<file path="src/rtl/bcd_countdown_timer_if.sv">
// bcd_countdown_timer_if: control, preset and status bundle of the BCD countdown timer
interface bcd_countdown_timer_if #(
    parameter int DIGITS = 4
);
    logic                  load;
    logic                  start;
    logic                  pause;
    logic [4*DIGITS-1:0]   data;
    logic [4*DIGITS-1:0]   count;
    logic                  tick;
    logic                  running;
    logic                  done;

    modport master (
        output load, start, pause, data,
        input  count, tick, running, done
    );

    modport slave (
        input  load, start, pause, data,
        output count, tick, running, done
    );
endinterface

</file>
<file path="src/rtl/bcd_countdown_timer.sv">
// bcd_countdown_timer: loadable multi-digit BCD down-counter with prescaler, pause and expiry pulse
module bcd_countdown_timer #(
    parameter int DIGITS   = 4,
    parameter int TICK_DIV = 1,
    parameter int PRE_W    = 12
) (
    input logic                  clk,
    input logic                  clear,
    bcd_countdown_timer_if.slave bus
);
    localparam int W = 4 * DIGITS;

    typedef enum logic [1:0] {S_IDLE, S_RUN, S_PAUSED, S_EXPIRED} state_t;

    state_t           r_state, w_state_nx;
    logic [W-1:0]     r_count, w_count_nx, w_dec, w_sat;
    logic [PRE_W-1:0] r_pre, w_pre_nx;
    logic             r_tick, r_done, r_running;
    logic             w_tick_nx, w_done_nx, w_borrow, w_wrap;

    assign w_wrap      = r_pre == PRE_W'(TICK_DIV - 1);
    assign bus.count   = r_count;
    assign bus.tick    = r_tick;
    assign bus.running = r_running;
    assign bus.done    = r_done;

    // per-digit saturation of the preset and rippled-borrow decrement of the count
    always_comb begin
        w_borrow = 1'b1;
        w_sat    = '0;
        w_dec    = '0;
        for (int i = 0; i < DIGITS; i++) begin
            w_sat[4*i+:4] = bus.data[4*i+:4] > 4'd9 ? 4'd9 : bus.data[4*i+:4];
            w_dec[4*i+:4] = !w_borrow ? r_count[4*i+:4] :
                            r_count[4*i+:4] == 4'd0 ? 4'd9 : r_count[4*i+:4] - 4'd1;
            w_borrow      = w_borrow && r_count[4*i+:4] == 4'd0;
        end
    end

    // next state, count, prescaler and pulses; load overrides everything but clear
    always_comb begin
        w_state_nx = r_state;
        w_count_nx = r_count;
        w_pre_nx   = r_pre;
        w_tick_nx  = 1'b0;
        w_done_nx  = 1'b0;
        if (bus.load) begin
            w_count_nx = w_sat;
            w_pre_nx   = '0;
            w_state_nx = S_IDLE;
        end else begin
            case (r_state)
                S_RUN: begin
                    if (bus.pause) begin
                        w_state_nx = S_PAUSED;
                    end else if (w_wrap) begin
                        w_pre_nx   = '0;
                        w_count_nx = w_dec;
                        w_tick_nx  = 1'b1;
                        if (w_dec == '0) begin
                            w_state_nx = S_EXPIRED;
                            w_done_nx  = 1'b1;
                        end
                    end else begin
                        w_pre_nx = r_pre + 1'b1;
                    end
                end
                S_PAUSED: w_state_nx = bus.start ? S_RUN : S_PAUSED;
                default: begin
                    if (bus.start) begin
                        w_state_nx = r_count != '0 ? S_RUN : S_EXPIRED;
                        w_done_nx  = r_count == '0;
                        w_pre_nx   = '0;
                    end
                end
            endcase
        end
    end

    // state and datapath registers with synchronous clear
    always_ff @(posedge clk) begin
        if (clear) begin
            r_state   <= S_IDLE;
            r_count   <= '0;
            r_pre     <= '0;
            r_tick    <= 1'b0;
            r_done    <= 1'b0;
            r_running <= 1'b0;
        end else begin
            r_state   <= w_state_nx;
            r_count   <= w_count_nx;
            r_pre     <= w_pre_nx;
            r_tick    <= w_tick_nx;
            r_done    <= w_done_nx;
            r_running <= w_state_nx == S_RUN;
        end
    end
endmodule
</file>
<file path="src/flat_wrapper.sv">
// flat-port wrapper written by rule: the top's interface ports become plain ports
module bcd_countdown_timer_flat 
#(
    parameter int DIGITS   = 4,
    parameter int TICK_DIV = 1,
    parameter int PRE_W    = 12
)
  (clk, clear, bus_load, bus_start, bus_pause, bus_data, bus_count, bus_tick, bus_running, bus_done);
  bcd_countdown_timer_if #(.DIGITS(DIGITS)) bus_i ();
  input logic clk;
  input logic clear;
  input wire logic [$bits(bus_i.load)-1:0] bus_load;
  input wire logic [$bits(bus_i.start)-1:0] bus_start;
  input wire logic [$bits(bus_i.pause)-1:0] bus_pause;
  input wire logic [$bits(bus_i.data)-1:0] bus_data;
  output wire logic [$bits(bus_i.count)-1:0] bus_count;
  output wire logic [$bits(bus_i.tick)-1:0] bus_tick;
  output wire logic [$bits(bus_i.running)-1:0] bus_running;
  output wire logic [$bits(bus_i.done)-1:0] bus_done;
  assign bus_i.load = bus_load;
  assign bus_i.start = bus_start;
  assign bus_i.pause = bus_pause;
  assign bus_i.data = bus_data;
  assign bus_count = bus_i.count;
  assign bus_tick = bus_i.tick;
  assign bus_running = bus_i.running;
  assign bus_done = bus_i.done;
  bcd_countdown_timer #(.DIGITS(DIGITS), .TICK_DIV(TICK_DIV), .PRE_W(PRE_W)) u_core (.clk(clk), .clear(clear), .bus(bus_i));
endmodule
</file>
<file path="config.mk">
export PLATFORM = ihp-sg13g2
export DESIGN_NAME = bcd_countdown_timer_flat
export DESIGN_NICKNAME = d
export VERILOG_FILES = /design/src/rtl/bcd_countdown_timer_if.sv /design/src/rtl/bcd_countdown_timer.sv /design/src/flat_wrapper.sv
export SDC_FILE = /design/constraint.sdc
export NUM_CORES = 1
export LEC_CHECK = 0
export ABC_AREA = 1
export BUFFER_PORTS_ARGS = -buffer_cell sg13g2_buf_2
export CORE_MARGIN = 22
export CORE_UTILIZATION = 51
export CTS_BUF_LIST = sg13g2_buf_4 sg13g2_buf_8
export DETAILED_ROUTE_END_ITERATION = 8
export GPL_TIMING_DRIVEN = 1
export HOLD_SLACK_MARGIN = 0.05
export PLACE_DENSITY_LB_ADDON = 0.1
export SLEW_MARGIN = 20
export SYNTH_ARGS = -nofsm -noshare
export SYNTH_HDL_FRONTEND = slang
export SYNTH_SLANG_ARGS = --single-unit
export TNS_END_PERCENT = 1
</file>
<file path="constraint.sdc">
create_clock -name clk -period 2.5 [get_ports clk]
set_clock_uncertainty 0.1 [all_clocks]
set_input_delay 0.125 -clock clk [delete_from_list [all_inputs] [get_ports clk]]
set_output_delay 0.125 -clock clk [all_outputs]
set_load 0.05 [all_outputs]
</file>
# [After elaboration in Yosys (flattened, before gate mapping)]
# Index checks and enable logic that the tools add are counted.
[totals] ff_bits=33 inputBits=21 out_inout_bits=19 wordCells=72
[classes] addsub=5 magnitude_cmp=4 eq_ne=5 n_mux=33 bitwise=2 reduce_logical=17
[op_table] cell="$mux W16" n=4
[op_table] cell="$mux W4" n=11
[op_table] cell="$mux W12" n=3
[op_table] cell="$logic_not A16 Y1" n=2
[op_table] cell="$pmux W12 S2" n=1
[op_table] cell="$gt A4 B4 Y1 const B" n=4
[op_table] cell="$logic_not A4 Y1" n=4
[op_table] cell="$reduce_bool A16 Y1" n=1
[op_table] cell="$sub A4 B1 Y4 const B" n=4
[op_table] cell="$mux W2" n=7
[op_table] cell="$add A12 B1 Y12 const B" n=1
[op_table] cell="$logic_not A12 Y1" n=1
[op_table] cell="$reduce_and A3 Y1" n=2
[op_table] cell="$reduce_bool A2 Y1" n=3
[op_table] cell="$mux W1" n=5
[op_table] cell="$eq A2 B1 Y1 const B" n=2
[op_table] cell="$ne A2 B2 Y1 const B" n=2
[op_table] cell="$pmux W2 S2" n=1
[op_table] cell="$reduce_or A4 Y1" n=1
[op_table] cell="$eq A2 B2 Y1 const B" n=1
[op_table] cell="$logic_and A1 B1 Y1" n=2
[op_table] cell="$not A1 Y1" n=2
[op_table] cell="$pmux W1 S2" n=1
[op_table] cell="$reduce_or A2 Y1" n=1

# [Longest topological paths before layout]
# Gate-level depths: netlist (run 1).
[logic_depth] depth_word=11 depth_mapped=16 ltp_nobuf=16

# [Worst setup path before layout (run 1)]
# OpenSTA, ideal clock, no wires.
[synth_timing] path_kind="register to register" from="register u_core.r_count[0], in the netlist u_core.bus.count[0]" to="register u_core.r_state[1]" setup_time_ns=0.119 t_arrival_ns=1.654 t_required_ns=2.281 path_slack_ns=0.627 stages_incl_launch_ff=13 n_path_buf=0 period_less_slack_ns=1.873 cell_sequence="dfrbpq_1 > nor2_2 > nand4_1 > nor3_2 > nand4_1 > nor3_2 > nand3_1 > nor2_2 > nand3_1 > nand2_1 > nand2b_2 > inv_2 > nor2_2"
[synth_via] elab_chain_cells=10 word_cells_on_any_way=17 classes_between="1 x add/sub; 11 x mux; 5 x reduce/logical"
[synth_lines] element="start: declaration" line="bcd_countdown_timer.sv:16" source="logic [W-1:0] r_count, w_count_nx, w_dec, w_sat;"
[synth_lines] element="start signal: assignment" line="bcd_countdown_timer.sv:91" source="r_count <= w_count_nx;"
[synth_lines] element="branches (longest 8 deep; another with $sub A4 B1 Y4)"
[synth_lines] element="$pmux W2 S2 (*)" line="bcd_countdown_timer.sv:52" source="case (r_state)"
[synth_lines] element="$mux W2 (*)" line="bcd_countdown_timer.sv:47" source="if (bus.load) begin"
[synth_lines] element="end signal: assignment" line="bcd_countdown_timer.sv:90" source="r_state <= w_state_nx;"
[synth_lines] element="end: declaration" line="bcd_countdown_timer.sv:15" source="state_t r_state, w_state_nx;"
# Mark *: on every way between the ends.
# A chain may end at the register's enable or synchronous reset.

# [Final worst setup path (run 1)]
[layout_timing] from="register u_core.r_state[0]" to="register u_core.r_count[9], in the netlist u_core.bus.count[9]"
[layout_via] elab_chain_cells=3
[layout_lines] element="$eq A2 B1 Y1" line="bcd_countdown_timer.sv:52"
[layout_lines] element="$reduce_bool A2 Y1 (no source line)"
[layout_lines] element="$reduce_and A3 Y1 (no source line)"
# Every way passes these cells.

==> results of run 1 <==
[report_power, final]
part           total (mW)  internal, mW  switching, mW
sequential          0.757         0.741         0.0169
clock               0.274         0.140          0.134
combinational       0.191        0.0674          0.123
[per-stage QoR]
step,instances,hold WS (ns),area (um^2)
3_3_place_gp,343,0.200,4190
5_1_grt,370,0.0775,4540
4_1_cts,370,0.0749,4540
2_1_floorplan,301,0.0808,3810
3_5_place_dp,343,0.201,4190
6_report,370,0.0869,4540
[cells in the mapped netlist (all sizes together), types with 3 or more instances]
| library cell | instances |
|---|---|
| a21oi | 28 |
| nand4 | 5 |
| inv | 34 |
| nand2b | 6 |
| nand2 | 39 |
| dfrbpq | 33 |
| a221oi | 4 |
| nor2b | 7 |
| buf | 5 |
| nor2 | 38 |
| nor3 | 13 |
| o21ai | 27 |
| nand3 | 17 |
| a22oi | 3 |
[worst max-delay path, stage by stage (launching register included)]
cell	delay (ns)
dfrbpq_1	0.18
inv_1	0.05
nor2_1	0.17
inv_1	0.10
nor2_1	0.22
nand2_1	0.13
nand2_1	0.13
buf_1	0.17
inv_1	0.17
a21oi_1	0.10
a221oi_1	0.08
dlygate4sd3_1	0.40
[routing by layer]
layer,vias to the layer above,GRT usage (%)
Metal1,1088,-
Metal2,876,16.4
Metal3,30,10.0
Metal4,0,0
Metal5,-,0
[kinds of logic (layout without fill, tap and decap cells)]
| kind of cell | after synthesis | count (layout) | synth area share (%) |
|---|---|---|---|
| compound gates | 64 | 64 | 17.2 |
| xor+xnor | 2 | 2 | 0.811 |
| buf+inv | 39 | 108 | 6.28 |
| flops | 33 | 33 | 45.1 |
| other cells | 1 | 33 | 0.203 |
| simple gates | 130 | 130 | 30.4 |
[cell type report]
| type | instances | area (um^2) | share of cell area (%) |
|---|---|---|---|
| multi-input combinational | 196 | 1730 | 38.2 |
| clock buffer | 9 | 131 | 2.88 |
| clock inverter | 7 | 38.1 | 0.840 |
| tie | 33 | 240 | 5.28 |
| inverter | 34 | 189 | 4.16 |
| sequential | 33 | 1620 | 35.6 |
| timing repair buffer | 58 | 591 | 13.0 |
[final timing paths]
kind,to,slack (ns)
worst max-delay path,u_core.bus.count[9]$_SDFFE_PP0P_,0.41
worst min register to register,u_core.r_pre[4]$_SDFFE_PP0P_,0.22
worst min-delay path,u_core.bus.count[10]$_SDFFE_PP0P_,0.09
worst max register to register,u_core.bus.count[9]$_SDFFE_PP0P_,0.41
[timing repair]
item                      in CTS  in global routing
hold buffers                  11                  0
hold endpoints to repair      10                  0
setup buffers                  0                  0
[flip-flops by register name (all words and copies together) (netlist names)]
register,flops
u_core.r_pre,12
u_core.bus.done,1
u_core.bus.tick,1
u_core.bus.count,16
u_core.r_state,2
u_core.bus.running,1
==> impl_results.md, run 1 <==
* Syn Area/Cell at 13.3 um^2
* Period utilisation layout at 83.7%
* Initial core utilization at 54.0%
* Slew Viols, Final at 0
* CP Capture Type: flop
* Post-DRT Antenna Nets at 0
* First-pass GRT wire length at 11.5 mm
* Clock Latency Late Sink at 0.23 ns
* Worst EP required at 2.51 ns
* Crit. Startpoint: u_core.r_state[0]$_SDFF_PP0_
* CTS Buffer Depth at 2
* Worst r2r src: u_core.r_state[0]$_SDFF_PP0_
* Hold Startpoint: bus_load
* Die Y at 128 um
* Top post-synthesis cells by area: dfrbpq_1, nand2_1, nor2_1
* DR vias/cell at 5.39
* CTS Root Cell: buf_4
* Util after Layout at 68.4%
* Area delta synth->final at 26.7%
* Max cap viols at 0
* Total design power at 1.22 mW
* Post-Route Setup TNS at 0 ns
* Clock sink total at 33
* Post-layout minimum cycle time at 2.09 ns
* Share of cells above drive strength 1 at 15.1%
* Maximum VDD drop at 2.68 mV
* TritonRoute pass-1 iters at 4
* CP Launch Type: flop
* Wire per inst at 19.7 um
* DPL Wire Length at 5.71 mm
* CTS tree: built
* Worst Path Max Fanout at 7
* Initial drt markers at 57
* Routability congestion estimate at 0.521
* Largest net degree at the start of global routing at 9
* Well tap count at 0
* Worst min path class: in -> reg
* Sequential fraction of the synthesis area at 45.1%
* Pre-CTS WS at 0.524 ns
* Synth unique cells at 25
* Grt ovf at 0
* Post-synth top area cell: dfrbpq_1
* Worst-margin pin slew at 0.253 ns
* Worst slew margin at 89.9%
* Resized cells post-CTS at 0
* CP arrival at 2.10 ns
* Power per cell area at 269 nW/um^2
* Top sig layer: Metal4
* GRT Total Usage at 6.40%
* Worst reg2reg path depth at 11
* Diode count at 0
* Ys Warns at 1
* Crit Path Category: reg -> reg
* Most frequent cells in the layout: nand2_1, inv_1, buf_2
* Vias in the first global route at 1953
* Final setup fails at 0
* Number of synthesized register bits at 33
* RSZ-0062 raised after global routing: no
* WL final at 7.29 mm
* Drt drc at 0
* Final nets at 386
* IO buf count at 39
* Yosys top cell area share at 45.1%
* WL Metal4 at 111 um
* Row count at 21
* Fmax at 478 MHz
* Core Area at 6630 um^2
* Max-fanout violation count at 0
* Commonest register cell after synthesis: dfrbpq_1
* Worst setup slack after layout at 0.407 ns
* Metal2 Routed Length at 3.86 mm
* Post-Syn Instances at 269
* Total number of vias at 1994
* Fin. Hold Viols at 0
* Boundary Pins at 40
* Status: completed
* Leak pwr at 150 nW
* Die Area at 16300 um^2
* FILL cells at 355
* Clk pin slew, worst setup/hold paths at 0.04 ns
* DIE WIDTH at 128 um
* Initial antenna violation count at 0
* Clock buffer count from CTS at 9
* DR WL Metal3 at 3.32 mm
* Hold path cells at 3
* Syn Std Cell Area at 3580 um^2
* H-tree depth at 3
Power figures use the tool's default switching activity.
==> inputs of run 2 (changes only) <==
- ABC_AREA: 1 -> 0
- clock period: 2.5 -> 1.9 ns (I/O delays scaled with it)
==> impl_results.md, run 2 <==
* Status: completed
* Post-synth top area cell: dfrbpq_1
* Worst EP required at 1.91 ns (-0.60 ns)
* Boundary Pins at 40 (unchanged)
* Core Area at 7640 um^2 (+15%)
* Wire per inst at 23.2 um (+18%)
* Slew Viols, Final at 0 (unchanged)
* CP Capture Type: flop
* Max reg flops at 16 (unchanged)
* GRT Total Usage at 7.18% (+0.77 points)
* DPL Wire Length at 6.58 mm (+15%)
* Worst slew margin at 85.0% (-4.9 points)
* Commonest register cell after synthesis: dfrbpq_1
* RSZ-0062 raised after global routing: no
* CP arrival at 1.77 ns (-0.33 ns)
* Most frequent cells in the layout: buf_2, dfrbpq_1, tiehi
* Grt ovf at 0 (unchanged)
* Row count at 23 (+9.5%)
* Initial core utilization at 51.7% (-2.4 points)
* Maximum VDD drop at 2.20 mV (-18%)
* Max stage delay on crit path at 0.39 ns (about the same)
* Initial drt markers at 185 (+220%)
* Worst min path class: in -> reg
* Synth unique cells at 33 (+32%)
* WHS at 0.0842 ns (-0.00270 ns)
* CTS Root Cell: buf_4
* H-tree depth at 3 (unchanged)
* Number of synthesized register bits at 33 (unchanged)
* CP Launch Type: flop
* Max cap viols at 0 (unchanged)
* Clk pin slew, worst setup/hold paths at 0.05 ns (about the same)
* Slowest CP cell: dlygate4sd3_1
* Clock buffer count from CTS at 9 (unchanged)
* Worst-margin pin slew at 0.375 ns (+0.122 ns)
* Util after Layout at 66.3% (-2.1 points)
* Largest net degree at the start of global routing at 9 (unchanged)
* Routability congestion estimate at 0.523 (+0.36%)
* Post-route design area at 5060 um^2 (+12%)
* Post-layout minimum cycle time at 1.75 ns (-0.342 ns)
* Fmax at 571 MHz (+20%)
* Leak pwr at 191 nW (+28%)
* DIE WIDTH at 132 um (+3.2%)
* Most common cell after layout, fill and taps aside: buf_2
* Post-Syn Instances at 264 (-1.9%)
* Syn Std Cell Area at 3940 um^2 (+10%)
* Diode count at 0 (unchanged)
* Sequential fraction of the synthesis area at 41.0% (-4.2 points)
* DR vias/cell at 5.97 (+11%)
* Final setup fails at 0 (unchanged)
* Top-count cell post-synth: dfrbpq_1
* TritonRoute pass-1 iters at 4 (unchanged)
* CTS tree: built
* Clock sink total at 33 (unchanged)
* Vias in the first global route at 2203 (+13%)
* WL final at 8.77 mm (+20%)
* Initial antenna violation count at 0 (unchanged)
* Post-Route Setup TNS at 0 ns (unchanged)
* Top post-synthesis cells by area: dfrbpq_1, a21oi_1, nor2_1
* First-pass GRT wire length at 13.9 mm (+21%)
* Fin. Hold Viols at 0 (unchanged)
* Max-fanout violation count at 0 (unchanged)
* Post-DRT Antenna Nets at 0 (unchanged)
* Period utilisation layout at 92.2% (+8.5 points)
* Total number of vias at 2257 (+13%)
* Yosys top cell area share at 41.0% (-4.2 points)
* Final nets at 394 (+2.1%)
* Final cell count without fillers at 378 (+2.2%)
* CTS Buffer Depth at 2 (unchanged)
* DP Cell Count at 337 (-1.7%)
* Drt drc at 0 (unchanged)
* Die Y at 132 um (+3.2%)
* Well tap count at 0 (unchanged)
* Critical path cell sequence: nor4_2, nand3_1, buf_1, nor2_1, xnor2_1, a221oi_1, dlygate4sd3_1
* Ys Warns at 1 (unchanged)
* Share of cells above drive strength 1 at 15.6% (+0.47 points)
* Worst Path Max Fanout at 7 (unchanged)
* Die Area at 17400 um^2 (+6.6%)
* Area delta synth->final at 28.4%
* Crit Path Category: reg -> reg
* Power per cell area at 316 nW/um^2 (+17%)
* Clock Latency Late Sink at 0.23 ns (about the same)
* Post-synth top cells: dfrbpq_1, nor2_1, a21oi_1
* IO buf count at 39 (unchanged)
* Syn Area/Cell at 14.9 um^2 (+12%)
* Placed Area at 4500 um^2 (+7.4%)
## run 2: cell type report
cell class                 instances  area [um^2]
fill                             379         2570
tie                               33          240
inverter                          12         65.3
clock inverter                     7         38.1
multi-input combinational        207         2140
timing repair buffer              77          838
clock buffer                       9          131
sequential                        33         1620
## run 2: repair_timing
item | CTS | global route
setup buffers | 0 | 2
endpoints found under the hold margin | 18 | 0
hold buffers | 23 | 0
resized for setup | 0 | 2
setup endpoints to repair | 0 | 1
## run 2: logic make-up (layout without fill, tap and decap cells)
logic type                count (synthesis)  in the layout  share of synthesized area [%]
and+or+nand+nor                         140            140                           35.0
buffers and inverters                    23            105                           4.88
xor gates and xnor gates                  9              9                           3.31
other                                     1             33                          0.184
AOI/OAI and AO/OA                        54             54                           13.8
muxes                                     4              4                           1.84
DFF                                      33             33                           41.0
## run 2: worst paths after layout
path                                  endpoint  cells past startpoint  slack, ns                          start
max           u_core.bus.count[0]$_SDFFE_PP0P_                      7       0.15   u_core.r_pre[8]$_SDFFE_PP0P_
min          u_core.bus.count[11]$_SDFFE_PP0P_                      4       0.08                   bus_data[11]
max reg2reg   u_core.bus.count[0]$_SDFFE_PP0P_                      7       0.15   u_core.r_pre[8]$_SDFFE_PP0P_
min reg2reg      u_core.r_pre[10]$_SDFFE_PP0P_                      2       0.23  u_core.r_pre[10]$_SDFFE_PP0P_
## run 2: report_power, final
group | switching, mW | internal, mW
sequential | 0.0233 | 0.966
clock | 0.190 | 0.185
combinational | 0.135 | 0.101
## run 2: critical path: cells and delay by family, from the launching register on
kind,cells,cell delay (ns)
flops,1,0.22
simple gates,3,0.52
buf+inv,2,0.56
xor+xnor,1,0.10
compound gates,1,0.15
## run 2: metrics by stage
step / power [mW] / worst slack [ns]
5_1_grt: 1.66 / 0.00785
3_3_place_gp: 1.20 / 0.343
4_1_cts: 1.60 / 0.0631
3_5_place_dp: 1.20 / 0.300
6_report: 1.60 / 0.149
2_1_floorplan: 1.14 / 0.438
## run 2: routing by layer
metal   up-vias  global-route usage, %  wire length [um]
Metal5        -                      0                 0
Metal4        0                      0               294
Metal3       67                   9.93              3500
Metal2     1033                   20.1              4970
Metal1     1157                      -                 -
==> inputs of run 3 (changes only) <==
--- a/config.mk
+++ b/config.mk
@@ -9,5 +9,5 @@
 export BUFFER_PORTS_ARGS = -buffer_cell sg13g2_buf_2
 export CORE_MARGIN = 22
-export CORE_UTILIZATION = 51
+export CORE_UTILIZATION = 50
 export CTS_BUF_LIST = sg13g2_buf_4 sg13g2_buf_8
 export DETAILED_ROUTE_END_ITERATION = 8
==> constraint.sdc (replaced) <==
create_clock -name clk -period 1.9 [get_ports clk]
set_clock_uncertainty 0.1 [all_clocks]
set_input_delay 0.285 -clock clk [delete_from_list [all_inputs] [get_ports clk]]
set_output_delay 0.285 -clock clk [all_outputs]
set_load 0.05 [all_outputs]
==> impl_results.md, run 3 (synthesis gave the netlist of run 2 again) <==
* Status: completed
* Most frequent cells in the layout: buf_2, dfrbpq_1, tiehi
* DR WL Metal3 at 3.33 mm (-5.1%)
* Largest net degree at the start of global routing at 9 (unchanged)
* DIE WIDTH at 133 um (+0.66%)
* Worst Path Max Fanout at 8 (+1)
* Internal at 1.23 mW (-2.1%)
* Util after Layout at 60.9% (-5.4 points)
* Worst reg2reg path depth at 6 (-1)
* CTS Buffer Depth at 2 (unchanged)
* Power per cell area at 332 nW/um^2 (+5.2%)
* Slew Viols, Final at 0 (unchanged)
* Clk pin slew, worst setup/hold paths at 0.04 ns (about the same)
* Final nets at 370 (-6.1%)
* Fmax at 630 MHz (+10%)
* H-tree depth at 3 (unchanged)
* Max stage delay on crit path at 0.26 ns (-0.13 ns)
* Part of the power in registers at 63.7% (+1.9 points)
* CP top delay family: simple AND/OR/NAND/NOR gates
* Clock Power Share at 23.3% (about the same)
* Post-route design area at 4670 um^2 (-7.7%)
* Core Area at 7680 um^2 (+0.55%)
* Routability congestion estimate at 0.514 (-1.7%)
* Boundary Pins at 40 (unchanged)
* Area delta synth->final at 18.5%
* Critical path depth at 6 (-1)
* Post-layout minimum cycle time at 1.59 ns (-0.165 ns)
* Pre-CTS WS at 0.341 ns (+0.0409 ns)
* Crit path buf inv count at 1 (-1)
* First-pass GRT wire length at 12.8 mm (-8.3%)
* Fin. Hold Viols at 0 (unchanged)
* Gate power share at 13.0% (-1.8 points)
* Critical path cell sequence: nor4_2, nand4_1, buf_1, nor4_2, nor3_1, nor4_1
* CP Capture Type: flop
* Multi-input logic area at 2130 um^2 (-0.34%)
* Crit Path Category: reg -> reg
* Worst slew margin at 86.4% (+1.4 points)
* CP Launch Type: flop
* RSZ-0062 raised after global routing: no
* Hold buffers post-CTS at 0 (-100%)
* Period utilisation layout at 83.5% (-8.7 points)
* Initial core utilization at 51.4% (-0.28 points)
* Maximum VDD drop at 6.95 mV (+220%)
* Diode count at 0 (unchanged)
* Die Area at 17600 um^2 (+1.3%)
* Final setup fails at 0 (unchanged)
* Post-CTS Setup Bufs at 0 (unchanged)
* CTS Root Cell: buf_4
* Row count at 23 (unchanged)
* FILL cells at 441 (+16%)
* WL Metal4 at 145 um (-51%)
* Wire per inst at 22.2 um (-4.3%)
* FF+latch area at 1620 um^2 (unchanged)
* Hold path cells at 3 (-1)
* Top sig layer: Metal4
* DP Cell Count at 338 (+0.30%)
* Resized cells post-CTS at 0 (unchanged)
* Clock buffer count from CTS at 9 (unchanged)
* Worst setup slack after layout at 0.314 ns (+0.165 ns)
* Clock sink total at 33 (unchanged)
* Critical Path Most Common Cell: nor4_2
* Drt drc at 0 (unchanged)
* IO buf count at 39 (unchanged)
* Worst EP required at 1.88 ns (-0.03 ns)
* Slowest CP cell: dfrbpq_1
* Die Y at 133 um (+0.66%)
* Well tap count at 0 (unchanged)
* Post-DRT Antenna Nets at 0 (unchanged)
* Initial drt markers at 118 (-36%)
* GRT Total Usage at 6.44% (-0.74 points)
* Switching part of the total at 21.1% (-0.70 points)
* Worst min path class: in -> reg
* Metal2 Routed Length at 4.39 mm (-12%)
* Post-Route Setup TNS at 0 ns (unchanged)
* DR vias/cell at 5.75 (-3.8%)
* Clock Latency Late Sink at 0.23 ns (about the same)
* Total design power at 1.55 mW (-2.9%)
* Leak pwr at 203 nW (+6.2%)
* DPL Wire Length at 6.28 mm (-4.6%)
* Placed Area at 4510 um^2 (+0.16%)
* P_sw at 0.327 mW (-6.1%)
* Grt ovf at 0 (unchanged)
* Final cell count without fillers at 354 (-6.3%)
* TritonRoute pass-1 iters at 4 (unchanged)
* WL final at 7.86 mm (-10%)
* CP arrival at 1.57 ns (-0.20 ns)
* Most common cell after layout, fill and taps aside: buf_2
* Total number of vias at 2034 (-9.9%)
* Max reg flops at 16 (unchanged)
* CTS tree: built
* Initial antenna violation count at 0 (unchanged)
* Vias in the first global route at 2110 (-4.2%)
* Max cap viols at 0 (unchanged)
* Max-fanout violation count at 0 (unchanged)
* Share of cells above drive strength 1 at 16.1% (+0.49 points)
* WHS at 0.139 ns (+0.0548 ns)
* Worst-margin pin slew at 0.340 ns (-0.0352 ns)
[run 3: cell count changes in the layout (fill, tap and decap cells not counted)]
cell,change
nand2_2,-1
nor2b_2,-1
dlygate4sd3_1,-23
nand2_1,+1
nor2b_1,+1
buf_1,-1
[run 3: worst register-to-register path: cells and delay by family (launching register included)]
family	cells	stage delay (ns)
simple gates	5	0.90
flops	1	0.26
buf+inv	1	0.19
[run 3: final timing paths]
path,start,endpoint,slack (ns)
setup / recovery,u_core.bus.count[0]$_SDFFE_PP0P_,u_core.bus.count[14]$_SDFFE_PP0P_,0.31
hold / removal,bus_data[6],u_core.bus.count[6]$_SDFFE_PP0P_,0.14
setup reg to reg,u_core.bus.count[0]$_SDFFE_PP0P_,u_core.bus.count[14]$_SDFFE_PP0P_,0.31
hold reg to reg,u_core.r_pre[10]$_SDFFE_PP0P_,u_core.r_pre[10]$_SDFFE_PP0P_,0.22
[run 3: final cells by class]
cell class | count | area share (%)
clock buffer | 9 | 2.80
clock inverter | 7 | 0.815
inverter | 12 | 1.40
multi-input combinational | 207 | 45.5
sequential | 33 | 34.6
tie | 33 | 5.12
timing repair buffer | 53 | 9.74
[run 3: layer usage]
metal | GRT usage (%) | vias up
Metal1 | - | 1112
Metal2 | 16.7 | 887
Metal3 | 9.91 | 35
Metal4 | 0 | 0
Metal5 | 0 | -
[run 3: power by group through the flow]
stage | combinational, mW | clock [mW] | sequential [mW]
after CTS | 0.202 | 0.374 | 0.989
after floorplan | 0.110 | 0 | 1.03
after global placement | 0.201 | 0 | 1.00
after detailed placement | 0.201 | 0 | 1.00
after global routing | 0.223 | 0.402 | 0.991
final | 0.202 | 0.362 | 0.989
